`src/rtl/crs_pkg.sv`:
```
// crs_pkg: shared FSM state encoding and width helper for carry_resolve_seq
package crs_pkg;
  localparam logic [1:0] IDLE = 2'd0;
  localparam logic [1:0] BUSY = 2'd1;
  localparam logic [1:0] DONE = 2'd2;
  function automatic int crs_iter_w(input int n);
    return $clog2(n + 1);
  endfunction
endpackage

```
`src/rtl/carry_resolve_seq_half_adder.sv`:
```
// half_adder_nbit: bitwise half adder, sum=a^b, carry=a&b
// Ports: a, b (N-bit operands); sum, carry (N-bit results)
module half_adder_nbit #(
  parameter int N = 8
) (
  input  logic [N-1:0] a,
  input  logic [N-1:0] b,
  output logic [N-1:0] sum,
  output logic [N-1:0] carry
);
  assign sum   = a ^ b;
  assign carry = a & b;
endmodule

```
`src/rtl/carry_resolve_seq.sv`:
```
// carry_resolve_seq: iteratively resolves a redundant (sum, carry) pair into in_sum + (in_carry<<1)
// Ports: clk, rst (async active-high); in_valid/in_ready/in_sum/in_carry input handshake;
//        out_valid/out_ready/out_result/out_hi/out_iters output handshake.
// Macro CRS_PIPE_ACCEPT_EN: when defined, DONE accepts new operands on the same edge as the output handshake.
module carry_resolve_seq
  import crs_pkg::*;
#(
  parameter int N = 8,
  localparam int ITER_W = crs_iter_w(N)
) (
  input  logic              clk,
  input  logic              rst,
  input  logic              in_valid,
  output logic              in_ready,
  input  logic [N-1:0]      in_sum,
  input  logic [N-1:0]      in_carry,
  output logic              out_valid,
  input  logic              out_ready,
  output logic [N-1:0]      out_result,
  output logic [1:0]        out_hi,
  output logic [ITER_W-1:0] out_iters
);
  logic [1:0]        state_q, state_d;
  logic [N-1:0]      s_q, s_d, c_q, c_d, sh, s_step, c_step;
  logic [1:0]        hi_q, hi_d;
  logic [ITER_W-1:0] iters_q, iters_d;
  logic              accept;
  assign sh = {c_q[N-2:0], 1'b0};
  half_adder_nbit #(.N(N)) u_ha (
    .a     (s_q),
    .b     (sh),
    .sum   (s_step),
    .carry (c_step)
  );
  // rst gates in_ready so nothing is advertised while reset is held
`ifdef CRS_PIPE_ACCEPT_EN
  assign in_ready = !rst && (state_q == IDLE || (state_q == DONE && out_ready));
`else
  assign in_ready = !rst && state_q == IDLE;
`endif
  assign accept     = in_valid && in_ready;
  assign out_valid  = state_q == DONE;
  assign out_result = s_q;
  assign out_hi     = hi_q;
  assign out_iters  = iters_q;
  always_comb begin
    state_d = state_q;
    s_d     = s_q;
    c_d     = c_q;
    hi_d    = hi_q;
    iters_d = iters_q;
    if (accept) begin
      s_d     = in_sum;
      c_d     = in_carry;
      hi_d    = 2'd0;
      iters_d = '0;
      state_d = in_carry == '0 ? DONE : BUSY;
    end else if (state_q == BUSY) begin
      s_d     = s_step;
      c_d     = c_step;
      hi_d    = hi_q + {1'b0, c_q[N-1]};
      iters_d = iters_q + ITER_W'(1);
      state_d = c_step == '0 ? DONE : BUSY;
    end else if (state_q == DONE && out_ready) begin
      state_d = IDLE;
    end
  end
  always_ff @(posedge clk or posedge rst) begin
    if (rst) begin
      state_q <= IDLE;
      s_q     <= '0;
      c_q     <= '0;
      hi_q    <= 2'd0;
      iters_q <= '0;
    end else begin
      state_q <= state_d;
      s_q     <= s_d;
      c_q     <= c_d;
      hi_q    <= hi_d;
      iters_q <= iters_d;
    end
  end
endmodule
```
`config.mk`:
```
export PLATFORM = ihp-sg13g2
export DESIGN_NAME = carry_resolve_seq
export DESIGN_NICKNAME = d
export VERILOG_FILES = /design/src/rtl/crs_pkg.sv /design/src/rtl/carry_resolve_seq_half_adder.sv /design/src/rtl/carry_resolve_seq.sv
export SDC_FILE = /design/constraint.sdc
export NUM_CORES = 1
export LEC_CHECK = 0
export BUFFER_PORTS_ARGS = -buffer_cell sg13g2_buf_4
export CELL_PAD_IN_SITES_DETAIL_PLACEMENT = 0
export CELL_PAD_IN_SITES_GLOBAL_PLACEMENT = 1
export CORE_ASPECT_RATIO = 1.1
export CORE_MARGIN = 22
export CORE_UTILIZATION = 30
export DETAILED_ROUTE_END_ITERATION = 10
export PLACE_DENSITY_LB_ADDON = 0.25
export SYNTH_ARGS = -nofsm -noshare
export SYNTH_HDL_FRONTEND = slang
export SYNTH_SLANG_ARGS = --single-unit
```
`constraint.sdc`:
```
create_clock -name clk -period 0.9 [get_ports clk]
set_clock_uncertainty 0.05 [all_clocks]
set_input_delay 0.09 -clock clk [delete_from_list [all_inputs] [get_ports clk]]
set_output_delay 0.09 -clock clk [all_outputs]
set_load 0.01 [all_outputs]
```
==> results of run 1 <==
[cells in the final DEF, fill, tap and decap left out, drive strengths merged, types with 5 or more instances in the layout]
master / count
o21ai: 11
nor2: 6
nand3: 10
inv: 8
xor2: 5
a21oi: 7
buf: 71
dfrbpq: 24
a221oi: 6
mux2: 5
nand2: 19
[timing repair]
| action | CTS | global route |
|---|---|---|
| setup endpoints to repair | 23 | 26 |
| gates resized for setup | 11 | 14 |
| setup buffers | 0 | 5 |
| hold endpoints to repair | 1 | 1 |
| hold buffers | 1 | 1 |
| pin swaps | 6 | 10 |
[through the flow]
stage / hold WS (ns) / instance area, um^2 / utilization, % / TNS (ns) / std cells
6_report: 0.0241 / 3150 / 44.3 / -0.243 / 192
5_1_grt: 0.0275 / 3150 / 44.3 / -1.47 / 192
4_1_cts: 0.00143 / 3030 / 42.7 / -0.428 / 186
3_5_place_dp: 0.208 / 2850 / 40.2 / -1.32 / 177
3_3_place_gp: 0.207 / 2850 / 40.2 / -0.948 / 177
2_1_floorplan: 0.136 / 2210 / - / -0.272 / 125
[layout make-up]
cell class	instances	area share, %
sequential	24	37.5
timing repair buffer	65	28.3
multi-input combinational	87	29.8
inverter	8	1.38
clock buffer	8	3.00
[cell families (layout without fill, tap and decap cells)]
logic type / count (synthesis) / in the layout / synth area share, %
flip-flops: 24 / 24 / 53.2
AO/OA/AOI/OAI: 29 / 29 / 13.9
XOR/XNOR: 6 / 6 / 3.94
multiplexers: 5 / 5 / 4.10
buffers and inverters: 14 / 81 / 6.40
AND/OR/NAND/NOR: 47 / 47 / 18.5
[layer usage]
layer / vias to the layer above / global-route usage [%]
Metal5: - / 0
Metal4: 0 / 0
Metal3: 10 / 6.63
Metal2: 488 / 11.0
Metal1: 595 / -
[sequential cells by signal, summed over array words and instances, names as in the netlist]
register and flops:
c_q 8, out_result 8, out_iters 4, out_hi 2, state_q 2
[worst max-delay path by stage]
stage	to	slack, ns
final	out_result[3]	-0.04
after global routing	out_hi[0]	-0.10
after CTS	out_iters[2]	-0.04
after detailed placement	out_result[3]	-0.09
after global placement	c_q[6]	-0.07
after floorplan	out_result[2]	-0.08
[synthesized netlist by cell type]
library cell | number | share of area, %
a21o_1 | 1 | 0.57
nand2b_1 | 2 | 0.82
dfrbpq_1 | 24 | 53
a221oi_1 | 6 | 3.9
inv_1 | 8 | 2.0
buf_8 | 3 | 3.2
nor2_1 | 6 | 2.0
buf_2 | 3 | 1.2
a21oi_1 | 7 | 2.9
nor4_1 | 2 | 0.98
and3_1 | 3 | 1.7
xnor2_1 | 1 | 0.66
nand3_1 | 10 | 4.1
nor2b_1 | 1 | 0.41
nand4_1 | 1 | 0.49
nand2_1 | 19 | 6.2
o21ai_1 | 11 | 4.5
a22oi_1 | 4 | 2.0
and4_1 | 1 | 0.66
nor3_2 | 1 | 0.74
and2_1 | 1 | 0.41
mux2_1 | 5 | 4.1
xor2_1 | 5 | 3.3
[where the power goes]
group | internal [uW] | switching (uW) | total, uW
clock | 242 | 240 | 483
sequential | 2130 | 287 | 2420
combinational | 995 | 756 | 1750
[worst register-to-register path, stage delays in order (launching register included)]
cell,delay (ns)
dfrbpq_2,0.20
nor3_2,0.10
and2_2,0.19
mux2_1,0.18
mux2_1,0.11
==> impl_metrics.ini, run 1 <==
[run_status]
run_status = finished with violations
violations = setup timing

[worst_setup_path]
crit_path_start_kind = register
crit_buf_inv = 0
cp-end-kind = register
cp_max_fo = 5
r2r_slack_ns = -0.04
cpMostUsedCell = mux2_1
r2r_cells = 4
critical-path-max-stage-delay_ns = 0.20
r2r_end = out_result[3]
rr_startpoint = state_q[0]
crit_chain = nor3_2, and2_2, mux2_1, mux2_1
arrival_ns = 0.97
cp_slowest_cell = dfrbpq_2
path_delay_family = simple AND/OR/NAND/NOR gates
worstSetupPathType = reg2reg
cp_num_cells = 4
critPathLaunch = state_q[0]
worstPathRequired_ns = 0.93

[synthesis]
yosysUniqueCellTypes = 23
syn-instance-count = 125
ys_ff_latch = 24
netlist_area_um2 = 2210
avgSynthCellArea_um2 = 17.7
synth_warnings = 1
synth.net_count = 145
ys_seq_area_share_pct = 53.2

[clocking]
clock_latency_ns = 0.20
htreeDepth = 2
clkTransAtPathRegs_ns = 0.04
clk_path_buf_depth = 2
cts_root_buf = buf_4
cts_buffers = 5
tritoncts = built
cts_sinks = 24

[timing]
finalSetupViolCount = 15
tightestPinTransition_ns = 0.240
timing.fmax_mhz = 1060
finalHoldViolations = 0
drv_slew = 0
rsz0062_at_grt = true
timing.final.ws_setup_ns = -0.0423
layout_min_cycle_time_ns = 0.942
fanout_violations = 0
slew_headroom_pct = 90.4
fin_crit_sh_pct = 105

[drt]
drt-metal2-wl_mm = 2.79
metal4_wirelength_um = 52
highest_layer = Metal4
antenna_left = 0
wl_mm = 5.06
via_count = 1093
dr.first_iter.drc_count = 39
wl_per_cell_um = 26.4
vias_per_cell = 5.69
drt-pass1-iter-count = 4
metal3_wirelength_mm = 2.21
drc_errors = 0

[finish]
multi_input_area_um2 = 938
fillers = 454
antenna_cells = 0
drive_gt1_share_pct = 35.4
regArea_um2 = 1180
nets = 211
area_growth_pct = 42.2

[placed_design]
pre_cts_ws_ns = -0.0879
post-dp-hpwl_mm = 3.94
numPortBuffers = 35
gp_congestion = 0.499

[floorplanning]
core-area_um2 = 7090
start_util_pct = 31.2
die_area_um2 = 16900
die_w_um = 126
tapCellCount = 0
io_pins = 36
die_y_um = 134
rows = 23

[worst_hold_path]
min_path_cells = 3
min_from = in_carry[1]
hold_class = in2reg
whs_endpoint = c_q[1]

[pwr]
p_per_area_nw_per_um2 = 1480
cellLeakagePower_uw = 0.265
ir_worst_vdd_uv = 9330
p_total_uw = 4650

[job]
max_cap_violations = 0

[grt]
grt_max_degree = 9
grt_pass1_wl_mm = 7.65
antenna_found_initial = 0
grt_pass1_vias = 1178
gr-total-overflow = 0
track_usage_pct = 4.26
Note: power is estimated with default switching activity, not from simulation.
==> run 2, diff against run 1 <==
--- a/config.mk
+++ b/config.mk
@@ -13,6 +13,7 @@
 export CORE_UTILIZATION = 30
 export DETAILED_ROUTE_END_ITERATION = 10
 export PLACE_DENSITY_LB_ADDON = 0.25
+export RECOVER_POWER = 25
 export SYNTH_ARGS = -nofsm -noshare
 export SYNTH_HDL_FRONTEND = slang
 export SYNTH_SLANG_ARGS = --single-unit
==> impl_metrics.ini, run 2 (synthesized netlist as in run 1, its figures left out) <==
[timing]
finalHoldViolations = 0
finalSetupViolCount = 15
tightestPinTransition_ns = 0.240
fin_crit_sh_pct = 105
whs_ns = 0.0241
slew_headroom_pct = 90.4
layout_min_cycle_time_ns = 0.943
drv_slew = 0
fanout_violations = 0
timing.fmax_mhz = 1060
tns_ns = -0.255
timing.final.ws_setup_ns = -0.0430
rsz0062_at_grt = true

[floorplanning]
core-area_um2 = 7090
die_y_um = 134
tapCellCount = 0
start_util_pct = 31.2
die_w_um = 126
rows = 23
die_area_um2 = 16900
io_pins = 36

[drt]
dr.first_iter.drc_count = 38
metal4_wirelength_um = 52
wl_per_cell_um = 26.4
highest_layer = Metal4
vias_per_cell = 5.69
metal3_wirelength_mm = 2.22
drt-metal2-wl_mm = 2.80
via_count = 1093
drt-pass1-iter-count = 4
wl_mm = 5.07
antenna_left = 0
drc_errors = 0

[grt]
grt_pass1_wl_mm = 7.65
grt_pass1_vias = 1178
track_usage_pct = 4.26
grt_max_degree = 9
antenna_found_initial = 0
gr-total-overflow = 0

[pwr]
ir_worst_vdd_uv = 9330
power.share.combinational_pct = 37.6
clkPwrFrac_pct = 10.4
intPower_uw = 3370
p_sw_share_pct = 27.6
p_per_area_nw_per_um2 = 1480
p_sw_uw = 1280
cellLeakagePower_uw = 0.265
seqPwrFrac_pct = 52.0

[clocking]
cts_buffers = 5
clk_path_buf_depth = 2
cts_sinks = 24
clock_latency_ns = 0.20
tritoncts = built
clkTransAtPathRegs_ns = 0.04
cts_root_buf = buf_4
htreeDepth = 2

[finish]
area_growth_pct = 41.9
antenna_cells = 0
multi_input_area_um2 = 938
final_cell_mix = buf_4, dfrbpq_1, buf_1
nets = 211
drive_gt1_share_pct = 34.9
fillers = 455
final_common_cell = buf_4
final_core_util_pct = 44.2
regArea_um2 = 1180

[placed_design]
pre_cts_ws_ns = -0.0879
post-dp-hpwl_mm = 3.94
numPortBuffers = 35
gp_congestion = 0.499

[worst_setup_path]
cp_max_fo = 5
cp_slowest_cell = dfrbpq_2
crit_buf_inv = 0
crit_chain = nor3_2, and2_2, mux2_1, mux2_1
critical-path-max-stage-delay_ns = 0.20
worstPathRequired_ns = 0.93
path_delay_family = simple AND/OR/NAND/NOR gates
r2r_cells = 4
worstSetupPathType = reg2reg
arrival_ns = 0.97
r2r_slack_ns = -0.04
cp-end-kind = register
crit_path_start_kind = register
rr_startpoint = state_q[0]
critPathLaunch = state_q[0]
r2r_end = out_result[3]
cpMostUsedCell = mux2_1

[run_status]
violations = setup timing
run_status = finished with violations

[worst_hold_path]
hold_class = in2reg
whs_endpoint = c_q[1]
min_path_cells = 3
min_from = in_carry[1]

[job]
max_cap_violations = 0
[run 2: routing by layer]
metal	track usage (%)	vias up
Metal1	-	595
Metal2	11.0	488
Metal3	6.63	10
Metal4	0	0
Metal5	0	-
[run 2: worst max-delay path by stage]
stage	to	slack, ns	depth (start not counted)
2_1_floorplan	out_result[2]	-0.08	5
3_3_place_gp	c_q[6]	-0.07	6
3_5_place_dp	out_result[3]	-0.09	5
4_1_cts	out_iters[2]	-0.04	5
5_1_grt	out_hi[0]	-0.10	5
6_report	out_result[3]	-0.04	4
[run 2: area by class of cell]
type,count,share of cell area (%)
Inverter,8,1.39
Clock buffer,8,3.01
Timing Repair Buffer,65,28.2
Multi-Input combinational cell,87,29.9
Sequential cell,24,37.6
[run 2: worst min-delay path, cell delays in order]
cell and delay [ns]:
buf_4 0.06, nand2_2 0.03, nand3_1 0.05
[run 2: through the flow]
stage	power, uW	std cells	area [um^2]
2_1_floorplan	3190	125	2210
3_3_place_gp	3970	177	2850
3_5_place_dp	4000	177	2850
4_1_cts	4550	186	3030
5_1_grt	4940	192	3140
6_report	4650	192	3140
[run 2: repair_timing]
action                     4_1_cts  5_1_grt
hold buffers                     1        1
pin swaps                        6       10
hold endpoints to repair         1        1
setup endpoints to repair       23       26
setup buffers                    0        5
gates resized for setup         11       14
[run 2: power by group through the flow]
stage          clock network (uW)  logic, uW  registers [uW]
2_1_floorplan                   0        753            2440
4_1_cts                       498       1640            2410
5_1_grt                       541       1930            2470
3_5_place_dp                    0       1580            2420
6_report                      483       1750            2420
3_3_place_gp                    0       1560            2410
